===== config.mk =====
export PLATFORM = ihp-sg13g2
export DESIGN_NAME = unidad_control_multiciclo
export DESIGN_NICKNAME = d
export VERILOG_FILES = /design/src/rtl/control_pkg.sv /design/src/rtl/contador_espera.sv /design/src/rtl/unidad_control_multiciclo.sv
export SDC_FILE = /design/constraint.sdc
export NUM_CORES = 1
export LEC_CHECK = 0
export BUFFER_PORTS_ARGS = -buffer_cell sg13g2_buf_2
export CORE_AREA = 25 25 88 91
export CTS_BUF_LIST = sg13g2_buf_16
export CTS_CLUSTER_SIZE = 4
export DETAILED_ROUTE_END_ITERATION = 8
export DIE_AREA = 0 0 113 116
export PLACE_DENSITY = 0.82
export SYNTH_ARGS = -nofsm -noshare
export SYNTH_HDL_FRONTEND = slang
export SYNTH_SLANG_ARGS = --single-unit

===== constraint.sdc =====
create_clock -name CLK -period 1.35 [get_ports CLK]
set_clock_uncertainty 0.15 [all_clocks]
set_input_delay 0.27 -clock CLK [delete_from_list [all_inputs] [get_ports CLK]]
set_output_delay 0.27 -clock CLK [all_outputs]
set_load 0.02 [all_outputs]

===== src/rtl/control_pkg.sv =====
// Shared types and constants for the multicycle RV32I main control FSM:
// state encoding, opcodes, ALUOp classes and datapath mux selects.
package control_pkg;

  typedef enum logic [3:0] {
    RST, FETCH, DECODE, EXEC_R, EXEC_I, EXEC_LS, EXEC_B, EXEC_U,
    MEM_LW, MEM_SW, WB_ALU, WB_MEM, ERROR
  } estado_t;

  localparam logic [6:0] OP_R      = 7'b0110011;
  localparam logic [6:0] OP_I      = 7'b0010011;
  localparam logic [6:0] OP_LOAD   = 7'b0000011;
  localparam logic [6:0] OP_STORE  = 7'b0100011;
  localparam logic [6:0] OP_BRANCH = 7'b1100011;
  localparam logic [6:0] OP_LUI    = 7'b0110111;
  localparam logic [6:0] OP_AUIPC  = 7'b0010111;

  localparam logic [3:0] ALUOP_R      = 4'b0110;
  localparam logic [3:0] ALUOP_I      = 4'b0010;
  localparam logic [3:0] ALUOP_LOAD   = 4'b0000;
  localparam logic [3:0] ALUOP_STORE  = 4'b0100;
  localparam logic [3:0] ALUOP_BRANCH = 4'b1100;
  localparam logic [3:0] ALUOP_LUI    = 4'b0111;
  localparam logic [3:0] ALUOP_AUIPC  = 4'b0011;

  localparam logic [1:0] SRC_A_PC   = 2'b00;
  localparam logic [1:0] SRC_A_RS1  = 2'b01;
  localparam logic [1:0] SRC_A_ZERO = 2'b10;
  localparam logic [1:0] SRC_B_RS2  = 2'b00;
  localparam logic [1:0] SRC_B_FOUR = 2'b01;
  localparam logic [1:0] SRC_B_IMM  = 2'b10;

  localparam logic PC_SRC_ALU    = 1'b0;
  localparam logic PC_SRC_ALUOUT = 1'b1;
  localparam logic IORD_PC       = 1'b0;
  localparam logic IORD_ALUOUT   = 1'b1;
  localparam logic RES_ALUOUT    = 1'b0;
  localparam logic RES_MEM       = 1'b1;

  // States that own the memory port and may wait on mem_ready.
  function automatic logic is_mem_state(input estado_t s);
    return (s == FETCH) || (s == MEM_LW) || (s == MEM_SW);
  endfunction

endpackage


===== src/rtl/contador_espera.sv =====
// Memory wait-state timeout counter: counts consecutive stalled cycles and
// flags the stall that would exceed STALL_MAX.
module contador_espera #(
  parameter int STALL_MAX = 15
) (
  input  logic clk_i,
  input  logic rst_n_i,
  input  logic clear_i,
  input  logic enable_i,
  output logic expired_o
);
  localparam int W = $clog2(STALL_MAX + 1);

  logic [W-1:0] count_q, count_d;

  always_ff @(posedge clk_i) begin
    if (!rst_n_i) count_q <= '0;
    else          count_q <= count_d;
  end

  always_comb begin
    count_d = count_q;
    if (clear_i)       count_d = '0;
    else if (enable_i) count_d = count_q + W'(1);
  end

  // Fires on the stalled cycle that brings the count up to STALL_MAX.
  assign expired_o = enable_i && !clear_i && (count_q == W'(STALL_MAX - 1));

endmodule


===== src/rtl/unidad_control_multiciclo.sv =====
// Multicycle main control FSM for the RV32I core: sequences fetch, decode,
// execute, memory and write-back, and drives every datapath strobe and select.
module unidad_control_multiciclo
  import control_pkg::*;
#(
  parameter int STALL_MAX = 15
) (
  input  logic       CLK,
  input  logic       RESET_N,
  input  logic [6:0] opcode,
  input  logic       cond_ok,
  input  logic       mem_ready,
  output logic [3:0] ALUOp,
  output logic       pc_write,
  output logic       pc_src,
  output logic       ir_write,
  output logic       mem_read,
  output logic       mem_write,
  output logic       iord,
  output logic       reg_write,
  output logic [1:0] alu_src_a,
  output logic [1:0] alu_src_b,
  output logic       result_src,
  output logic       error
);

  estado_t    state_q, state_d;
  logic [6:0] op_q, op_d;
  logic       in_mem;
  logic       timeout;

  assign in_mem = is_mem_state(state_q);

  contador_espera #(.STALL_MAX(STALL_MAX)) u_contador (
    .clk_i     (CLK),
    .rst_n_i   (RESET_N),
    .clear_i   (!in_mem || mem_ready),
    .enable_i  (in_mem && !mem_ready),
    .expired_o (timeout)
  );

  always_ff @(posedge CLK) begin
    if (!RESET_N) begin
      state_q <= RST;
      op_q    <= '0;
    end else begin
      state_q <= state_d;
      op_q    <= op_d;
    end
  end

  always_comb begin
    state_d    = state_q;
    op_d       = op_q;
    ALUOp      = 4'b0000;
    pc_write   = 1'b0;
    pc_src     = PC_SRC_ALU;
    ir_write   = 1'b0;
    mem_read   = 1'b0;
    mem_write  = 1'b0;
    iord       = IORD_PC;
    reg_write  = 1'b0;
    alu_src_a  = SRC_A_PC;
    alu_src_b  = SRC_B_RS2;
    result_src = RES_ALUOUT;
    error      = 1'b0;

    case (state_q)
      RST: state_d = FETCH;

      FETCH: begin
        mem_read  = 1'b1;
        alu_src_b = SRC_B_FOUR;
        if (mem_ready) begin
          ir_write = 1'b1;
          pc_write = 1'b1;
          state_d  = DECODE;
        end else if (timeout) begin
          state_d = ERROR;
        end
      end

      DECODE: begin
        op_d      = opcode;
        alu_src_b = SRC_B_IMM;
        case (opcode)
          OP_R:                state_d = EXEC_R;
          OP_I:                state_d = EXEC_I;
          OP_LOAD, OP_STORE:   state_d = EXEC_LS;
          OP_BRANCH:           state_d = EXEC_B;
          OP_LUI, OP_AUIPC:    state_d = EXEC_U;
          default:             state_d = ERROR;
        endcase
      end

      EXEC_R: begin
        alu_src_a = SRC_A_RS1;
        ALUOp     = ALUOP_R;
        state_d   = WB_ALU;
      end

      EXEC_I: begin
        alu_src_a = SRC_A_RS1;
        alu_src_b = SRC_B_IMM;
        ALUOp     = ALUOP_I;
        state_d   = WB_ALU;
      end

      EXEC_LS: begin
        alu_src_a = SRC_A_RS1;
        alu_src_b = SRC_B_IMM;
        if (op_q == OP_STORE) begin
          ALUOp   = ALUOP_STORE;
          state_d = MEM_SW;
        end else begin
          ALUOp   = ALUOP_LOAD;
          state_d = MEM_LW;
        end
      end

      EXEC_B: begin
        alu_src_a = SRC_A_RS1;
        ALUOp     = ALUOP_BRANCH;
        pc_src    = PC_SRC_ALUOUT;
        pc_write  = cond_ok;
        state_d   = FETCH;
      end

      EXEC_U: begin
        alu_src_b = SRC_B_IMM;
        if (op_q == OP_LUI) begin
          alu_src_a = SRC_A_ZERO;
          ALUOp     = ALUOP_LUI;
        end else begin
          alu_src_a = SRC_A_PC;
          ALUOp     = ALUOP_AUIPC;
        end
        state_d = WB_ALU;
      end

      MEM_LW: begin
        mem_read = 1'b1;
        iord     = IORD_ALUOUT;
        if (mem_ready)    state_d = WB_MEM;
        else if (timeout) state_d = ERROR;
      end

      MEM_SW: begin
        mem_write = 1'b1;
        iord      = IORD_ALUOUT;
        if (mem_ready)    state_d = FETCH;
        else if (timeout) state_d = ERROR;
      end

      WB_ALU: begin
        reg_write  = 1'b1;
        result_src = RES_ALUOUT;
        state_d    = FETCH;
      end

      WB_MEM: begin
        reg_write  = 1'b1;
        result_src = RES_MEM;
        state_d    = FETCH;
      end

      ERROR: error = 1'b1;

      default: state_d = ERROR;
    endcase
  end

endmodule

==> results.yml, run 1 <==
run_status:
  status: "complete, but fails checks"
  violations: "setup timing"
synth:
  netlist_area_mm2: 0.00191
  synth_cell_types: 34
  syn_inst: 128
  syn_avg_cell_area_um2: 14.9
  yosysSeqAreaShare: 0.384
  ys_warn_count: 1
  ys_ff_latch: 15
worst_setup_path:
  path_max_fanout: 2
  r2r-start: "state_q[3]"
  critPathLaunchType: "flip-flop"
  crit_slowest_cell: "dfrbpq_1"
  critical_path_arrival_ns: 0.95
  worstSetupStartpoint: "state_q[3]"
  crit_type: "reg -> out"
  cpPeakStageDelay_ns: 0.17
  cp.required_ns: 0.93
  path_cells: "nand2b_2 -> nor4_2 -> and3_1 -> nor2_1 -> o21ai_1 -> buf_2"
  critPathCaptureType: "primary output"
floorplanning:
  dieHeight_um: 116
  taps: 0
  dieArea_mm2: 0.0131
  num_rows: 17
  core_mm2: 0.00401
  start_util: 0.477
  fp.dieW_um: 113
  pin_count: 28
place:
  dp_worst_setup_slack_ns: 0.0132
  io_buffers: 27
  place.gp.congestion: 0.534
  dp_hpwl_um: 3330
cts:
  path_clk_slew_ns: 0.02
  cts.path.max_buffers: 2
  clock-sinks: 15
  cts-root-buf: "buf_16"
  cts_tree: "built"
  insertion_delay_ns: 0.13
  cts_buffers: 5
  htree_num_levels: 2
layout:
  layout_commonest_cell: "buf_2"
  final_cell_mix: "buf_2 (27), buf_1 (19), tiehi (15)"
  layout.nets: 202
  fill_cells: 218
  antennaDiodeCount: 0
  area_delta_synth_final_pct: 34.9
  final_layout_size_suffix_gt1_frac: 0.274
  multi_input_area_mm2: 0.00102
  regArea_um2: 742
  finalCoreUtilization: 0.643
global_route:
  grt_antenna_before_repair: 0
  grt_max_degree: 9
  grt-ovfl-total: 0
  grt_pass1_wl_um: 6570
  grt_pass1_vias: 1045
  track_usage: 0.0477
timing:
  fmax_mhz: 728
  layout_min_cycle_time_ns: 1.37
  hold_viol_final: 0
  drv_fanout: 0
  fin_crit_sh: 1.02
  slew_viol_final: 0
  rsz0062_at_grt: "true"
  setup_ws_ns: -0.0234
  setup_viol: 1
  slew_headroom: 0.914
  tightestPinTransition_ns: 0.215
pwr:
  ir_drop_uv: 7000
  power_density_mw_per_mm2: 897
  total_power_uw: 2310
  p_leak_uw: 0.106
detailed_routing:
  first_pass_iters: 4
  finalWirelength_um: 4410
  drt-vias-per-instance: 5.61
  ant_nets: 0
  vias: 1065
  drt_iter0_markers: 94
  wire_per_inst_um: 23.2
  route.detailed.drc: 0
min_path:
  holdCritStartpoint: "u_contador.count_q[0]"
  min_path_type: "reg -> reg"
flow_run:
  drv_cap: 0
where the power goes:
part / switching, uW / total (uW) / internal [uW]
registers: 59.9 / 791 / 731
logic: 430 / 817 / 387
clock network: 166 / 706 / 540
cell type report:
type | count | area share
clock inverter | 1 | 0.00211
multi-input combinational | 97 | 0.394
inverter | 8 | 0.0176
timing repair buffer | 49 | 0.169
clock buffer | 5 | 0.0879
sequential | 15 | 0.288
tie | 15 | 0.0422
per-stage QoR:
stage               hold slack (ns)  cells  instance area [um^2]  setup TNS [ns]
finish                        0.161    190                  2580         -0.0234
global route                  0.177    190                  2580          -0.335
CTS                           0.167    185                  2500         -0.0486
detailed placement            0.160    173                  2220               0
global placement              0.147    173                  2220               0
floorplan                     0.131    142                  2010               0
synth_stat cells:
master / number / area (um^2)
nand2b_1: 3 / 27.2
and2_1: 13 / 118
nand2_2: 1 / 10.9
a21oi_1: 9 / 81.6
nor3_1: 5 / 45.4
and3_1: 3 / 38.1
nor2b_1: 5 / 45.4
inv_1: 8 / 43.5
or2_1: 1 / 9.07
nor2b_2: 1 / 12.7
nand2b_2: 1 / 14.5
xor2_1: 3 / 43.5
a221oi_1: 2 / 29.0
a21o_1: 1 / 12.7
dfrbpq_1: 15 / 735
a22oi_1: 1 / 10.8
o21ai_1: 12 / 109
buf_4: 1 / 14.5
and4_1: 1 / 14.5
nand3_1: 2 / 18.1
tiehi: 1 / 7.26
nand4_1: 1 / 10.9
buf_1: 2 / 14.5
nor2_2: 1 / 10.9
buf_2: 1 / 9.07
mux2_2: 1 / 20.0
nor4_2: 1 / 21.8
nor2_1: 14 / 102
nand2_1: 5 / 36.3
xnor2_1: 3 / 43.5
mux2_1: 4 / 72.6
nand3b_1: 3 / 38.1
buf_16: 1 / 45.4
buf_8: 2 / 47.2
critical path, delay by kind of cell, from the launching register on:
| kind | cells | cell delay [ns] |
|---|---|---|
| buffers and inverters | 1 | 0.12 |
| and+or+nand+nor | 4 | 0.45 |
| AOI/OAI and AO/OA | 1 | 0.08 |
| DFF | 1 | 0.17 |
sequential cells by signal (all words and copies together), names as in the netlist:
name and flops:
op_q 7, state_q 4, u_contador.count_q 4
logic make-up after synthesis:
kind of cell / synth area share
simple gates: 0.300
compound gates: 0.127
flops: 0.384
buf+inv: 0.0911
xor+xnor: 0.0455
mux: 0.0484
other cells: 0.00380
final timing paths:
kind,end,slack (ns),cells after the start
max,ALUOp[2],-0.02,6
min,u_contador.count_q[0],0.16,1
max reg2reg,state_q[0],0.16,7
min reg2reg,u_contador.count_q[0],0.16,1
layer usage:
layer	global-route usage	vias to the layer above	part of all wire	routed length (um)
Metal5	0	-	0	0
Metal4	0.00105	0	0.031	139
Metal3	0.0761	32	0.45	2000
Metal2	0.117	482	0.51	2270
Metal1	-	551	-	-
timing repair:
item                       4_1_cts  5_1_grt
gates cloned                     0        0
setup endpoints to repair        8       10
pin swaps                        1        2
gates resized for setup          6        9
hold buffers                     0        0
setup buffers                    6        5
Power figures use the tool's default switching activity.
==> inputs of run 2 (changes only) <==
- CTS_BUF_LIST: sg13g2_buf_16 -> sg13g2_buf_4
==> run 2 against run 1 <==
Compared with the run above:
- the flow still finishes with violations (setup timing)
- sequential cell count did not move
- power fell by 6.5%
- die area did not move
- via count rose by 12%
==> results.yml, run 2 (same netlist as run 1, synthesis figures left out) <==
cts:
  cts-root-buf: "buf_4"
  cts.path.max_buffers: 2
  htree_num_levels: 2
  clock-sinks: 15
  path_clk_slew_ns: 0.03
  cts_buffers: 5
  insertion_delay_ns: 0.19
  ctsHoldBuffers: 0
  cts_tree: "built"
layout:
  top_register: "op_q"
  layout.nets: 221
  layout_commonest_cell: "buf_1"
  final_layout_size_suffix_gt1_frac: 0.330
  antennaDiodeCount: 0
  area_delta_synth_final_pct: 44.8
  reg_top3: "op_q x7, state_q x4, u_contador.count_q x4"
  final_cell_mix: "buf_1 (29), buf_2 (25), tiehi (15)"
  finalCoreUtilization: 0.690
  largest_reg_flops: 7
pwr:
  total_power_uw: 2160
  ir_drop_uv: 7350
  power_density_mw_per_mm2: 781
  p_leak_uw: 0.101
place:
  dp_hpwl_um: 3330
  place.gp.congestion: 0.534
  dp_worst_setup_slack_ns: 0.0132
  io_buffers: 27
timing:
  fmax_mhz: 691
  setup_viol: 4
  layout_min_cycle_time_ns: 1.45
  hold_viol_final: 0
  rsz0062_at_grt: "true"
  fin_tns_setup_ns: -0.216
  hold_slack_ns: 0.129
  tightestPinTransition_ns: 0.223
  slew_headroom: 0.911
  drv_fanout: 0
  slew_viol_final: 0
  fin_crit_sh: 1.07
  setup_ws_ns: -0.0968
global_route:
  grt-ovfl-total: 0
  track_usage: 0.0510
  grt_pass1_wl_um: 7140
  grt_antenna_before_repair: 0
  grt_max_degree: 9
  grt_pass1_vias: 1105
detailed_routing:
  drt-vias-per-instance: 5.69
  metal2_length_um: 2550
  vias: 1190
  route.detailed.drc: 0
  first_pass_iters: 4
  wl_metal4_um: 407
  wire_per_inst_um: 24.4
  drt_iter0_markers: 136
  ant_nets: 0
  wl_metal3_um: 2140
  finalWirelength_um: 5100
run_status:
  status: "complete, but fails checks"
  violations: "setup timing"
floorplanning:
  dieArea_mm2: 0.0131
  fp.dieW_um: 113
  start_util: 0.477
  core_mm2: 0.00401
  dieHeight_um: 116
  pin_count: 28
  taps: 0
  num_rows: 17
worst_setup_path:
  critical_path_arrival_ns: 1.03
  cpPeakStageDelay_ns: 0.18
  cp_num_cells: 6
  path_cells: "nand2b_2 -> nor4_2 -> and3_1 -> nor2_1 -> o21ai_1 -> buf_2"
  crit_end: "ALUOp[2]"
  critPathCaptureType: "primary output"
  worstSetupStartpoint: "state_q[3]"
  r2r_cells: 10
  cp.required_ns: 0.93
  crit_buf_inv: 1
  reg2reg_slack_ns: 0.05
  r2r-start: "state_q[1]"
  path_delay_family: "simple AND/OR/NAND/NOR gates"
  crit_type: "reg -> out"
  critPathLaunchType: "flip-flop"
  path_max_fanout: 2
  crit_slowest_cell: "dfrbpq_1"
  timing.rr.end: "state_q[3]"
flow_run:
  drv_cap: 0
min_path:
  min_path_type: "in -> reg"
  holdCritStartpoint: "RESET_N"
  min_path_cells: 2
## run 2: worst min-delay path by stage
stage	endpoint	slack, ns
2_1_floorplan	u_contador.count_q[0]	0.13
4_1_cts	state_q[2]	0.12
3_3_place_gp	u_contador.count_q[0]	0.15
6_report	state_q[2]	0.13
5_1_grt	state_q[2]	0.12
3_5_place_dp	u_contador.count_q[0]	0.16
## run 2: per-layer routing
| layer | share of wire | global-route usage |
|---|---|---|
| Metal5 | 0 | 0 |
| Metal4 | 0.080 | 0 |
| Metal3 | 0.42 | 0.0798 |
| Metal2 | 0.50 | 0.129 |
## run 2: per-stage QoR
step | area [um^2] | cells
final | 2770 | 209
after global routing | 2770 | 209
after CTS | 2510 | 199
after detailed placement | 2220 | 173
after global placement | 2220 | 173
after floorplan | 2010 | 142
## run 2: power by group
group	internal [uW]	total, uW	switching (uW)
registers	729	790	60.4
clock network	138	249	111
logic	595	1120	530
total	1460	2160	702
## run 2: final cells by class
| type | instances | area (um^2) |
|---|---|---|
| Clock inverter | 1 | 5.44 |
| Clock buffer | 5 | 72.6 |
| Tie cell | 15 | 109 |
| Timing Repair Buffer | 68 | 749 |
| Multi-Input combinational cell | 97 | 1040 |
| Fill cell | 194 | 1240 |
| Sequential cell | 15 | 744 |
| Inverter | 8 | 47.2 |
## run 2: worst register-to-register path: stages (launching register included)
cell      delay, ns
dfrbpq_2       0.22
buf_8          0.09
nor2b_2        0.06
buf_1          0.09
buf_1          0.07
buf_1          0.07
buf_1          0.07
a22oi_1        0.05
o21ai_1        0.14
a21oi_2        0.06
a21o_1         0.11
## run 2: timing repair
action,in CTS,in global routing
pin swaps,4,5
resized for setup,18,23
setup buffers,20,16
endpoints found under the setup margin,11,15
==> inputs of run 3 (changes only) <==
- MAX_ROUTING_LAYER: unset -> Metal4
- clock period: 1.35 -> 1.6 ns (I/O delays scaled with it)
==> run 3 against run 2 <==
Compared with the run above:
- the run now ends clean
- power down 31%
- global-route usage up 1.4 points
- highest routed layer unchanged
- die area unchanged
- core utilization down 11 points
- sequential power down 16%
- routed wire length down 15%
- via count down 13%
- largest cell class unchanged
==> results.yml, run 3 (same netlist as run 1, synthesis figures left out) <==
floorplanning:
  pin_count: 28
  taps: 0
  core_mm2: 0.00401
  dieArea_mm2: 0.0131
  dieHeight_um: 116
  start_util: 0.477
  num_rows: 17
  fp.dieW_um: 113
flow_run:
  drv_cap: 0
min_path:
  worstHoldEndpoint: "u_contador.count_q[0]"
  holdCritStartpoint: "u_contador.count_q[0]"
  min_path_type: "reg -> reg"
  min_path_cells: 1
worst_setup_path:
  r2r_cells: 6
  path_max_fanout: 4
  critPathLaunchType: "flip-flop"
  r2r-start: "state_q[3]"
  cpPeakStageDelay_ns: 0.19
  critPathCaptureType: "primary output"
  crit_slowest_cell: "dfrbpq_2"
  reg2reg_slack_ns: 0.32
  timing.rr.end: "op_q[1]"
  path_cells: "nand2b_2 -> nor4_2 -> and3_1 -> nor2_1 -> o21ai_1 -> buf_2"
  cp.required_ns: 1.13
  crit_type: "reg -> out"
  critical_path_arrival_ns: 1.10
cts:
  path_clk_slew_ns: 0.03
  htree_num_levels: 2
  cts_tree: "built"
  cts.path.max_buffers: 2
  ctsHoldBuffers: 0
  insertion_delay_ns: 0.18
  cts-root-buf: "buf_4"
  clock-sinks: 15
  cts_buffers: 5
detailed_routing:
  first_pass_iters: 4
  finalWirelength_um: 4350
  wl_metal4_um: 256
  ant_nets: 0
  vias: 1037
  wl_metal3_um: 1920
  wire_per_inst_um: 24.0
  drt_iter0_markers: 68
  metal2_length_um: 2170
  route.detailed.drc: 0
  highest_layer: "Metal4"
  drt-vias-per-instance: 5.73
place:
  place.gp.congestion: 0.675
  dp_worst_setup_slack_ns: 0.174
  dp_hpwl_um: 3440
  placed_cells: 169
  io_buffers: 27
layout:
  finalCoreUtilization: 0.579
  largest_reg_flops: 7
  layout.nets: 193
  final_layout_size_suffix_gt1_frac: 0.249
  layout_commonest_cell: "buf_2"
  final_cell_mix: "buf_2 (27), tiehi (15), nor2_1 (14)"
  final_cells: 181
  fill_cells: 227
  antennaDiodeCount: 0
  area_delta_synth_final_pct: 21.4
  top_register: "op_q"
  reg_top3: "op_q x7, state_q x4, u_contador.count_q x4"
run_status:
  status: "finished, final reports clean"
pwr:
  power_density_mw_per_mm2: 642
  seq_power_share: 0.444
  switchingPower_uw: 490
  ir_drop_uv: 3250
  p_int_uw: 1000
  comb_power_share: 0.420
  switching_share: 0.329
  p_leak_uw: 0.115
  clock_power_share: 0.136
global_route:
  grt_pass1_vias: 1089
  grt-ovfl-total: 0
  track_usage: 0.0648
  grt_antenna_before_repair: 0
  grt_max_degree: 9
  grt_pass1_wl_um: 6800
timing:
  rsz0062_at_grt: "true"
  setup_viol: 0
  slew_headroom: 0.913
  fin_crit_sh: 0.984
  slew_viol_final: 0
  layout_min_cycle_time_ns: 1.57
  tightestPinTransition_ns: 0.218
  hold_viol_final: 0
  setup_ws_ns: 0.0256
  drv_fanout: 0
  fmax_mhz: 635
==> run 3: what timing repair did <==
action                                  in CTS  in global routing
pin swaps                                    0                  4
resized for setup                            2                  6
endpoints found under the setup margin       4                  5
hold endpoints to repair                     0                  0
setup buffers                                0                  6
==> run 3: power groups by stage <==
stage          Sequential, uW  Clock, uW  Combinational [uW]
5_1_grt                   670        232                 690
3_3_place_gp              661          0                 571
2_1_floorplan             645          0                 499
4_1_cts                   664        210                 599
3_5_place_dp              667          0                 593
6_report                  662        203                 626
==> run 3: critical path, delay by kind of cell (launching register included) <==
family	cells	cell delay [ns]
AND/OR/NAND/NOR	4	0.51
flip-flops	1	0.19
buffers and inverters	1	0.13
AO/OA/AOI/OAI	1	0.09
==> run 3: routing by layer <==
layer,GRT usage,vias up
Metal5,-,-
Metal4,0.00492,0
Metal3,0.0781,48
Metal2,0.108,453
Metal1,-,536
==> run 3: layout make-up <==
class                      instances  area [um^2]  share of cell area
clock buffer                       5         72.6              0.0313
clock inverter                     1         5.44             0.00234
inverter                           8         43.5              0.0188
multi-input combinational         97         1000               0.432
sequential                        15          742               0.320
tie                               15          109              0.0469
timing repair buffer              40          347               0.149
==> run 3: worst max path at each step <==
stage	end	slack (ns)	cells after the start	start
floorplan	pc_write	0.27	6	state_q[0]
global placement	ALUOp[2]	0.20	6	state_q[3]
detailed placement	ALUOp[2]	0.17	6	state_q[3]
CTS	ALUOp[2]	0.002	6	state_q[3]
global route	ALUOp[2]	-0.05	6	state_q[3]
finish	ALUOp[2]	0.03	6	state_q[3]
==> run 3: stage by stage <==
stage / total power [uW] / area, um^2 / setup TNS (ns) / hold slack (ns)
after floorplan: 1140 / 2010 / 0 / 0.131
after global placement: 1230 / 2180 / 0 / 0.148
after detailed placement: 1260 / 2180 / 0 / 0.166
after CTS: 1470 / 2260 / 0 / 0.178
after global routing: 1590 / 2320 / -0.0547 / 0.174
final: 1490 / 2320 / 0 / 0.174
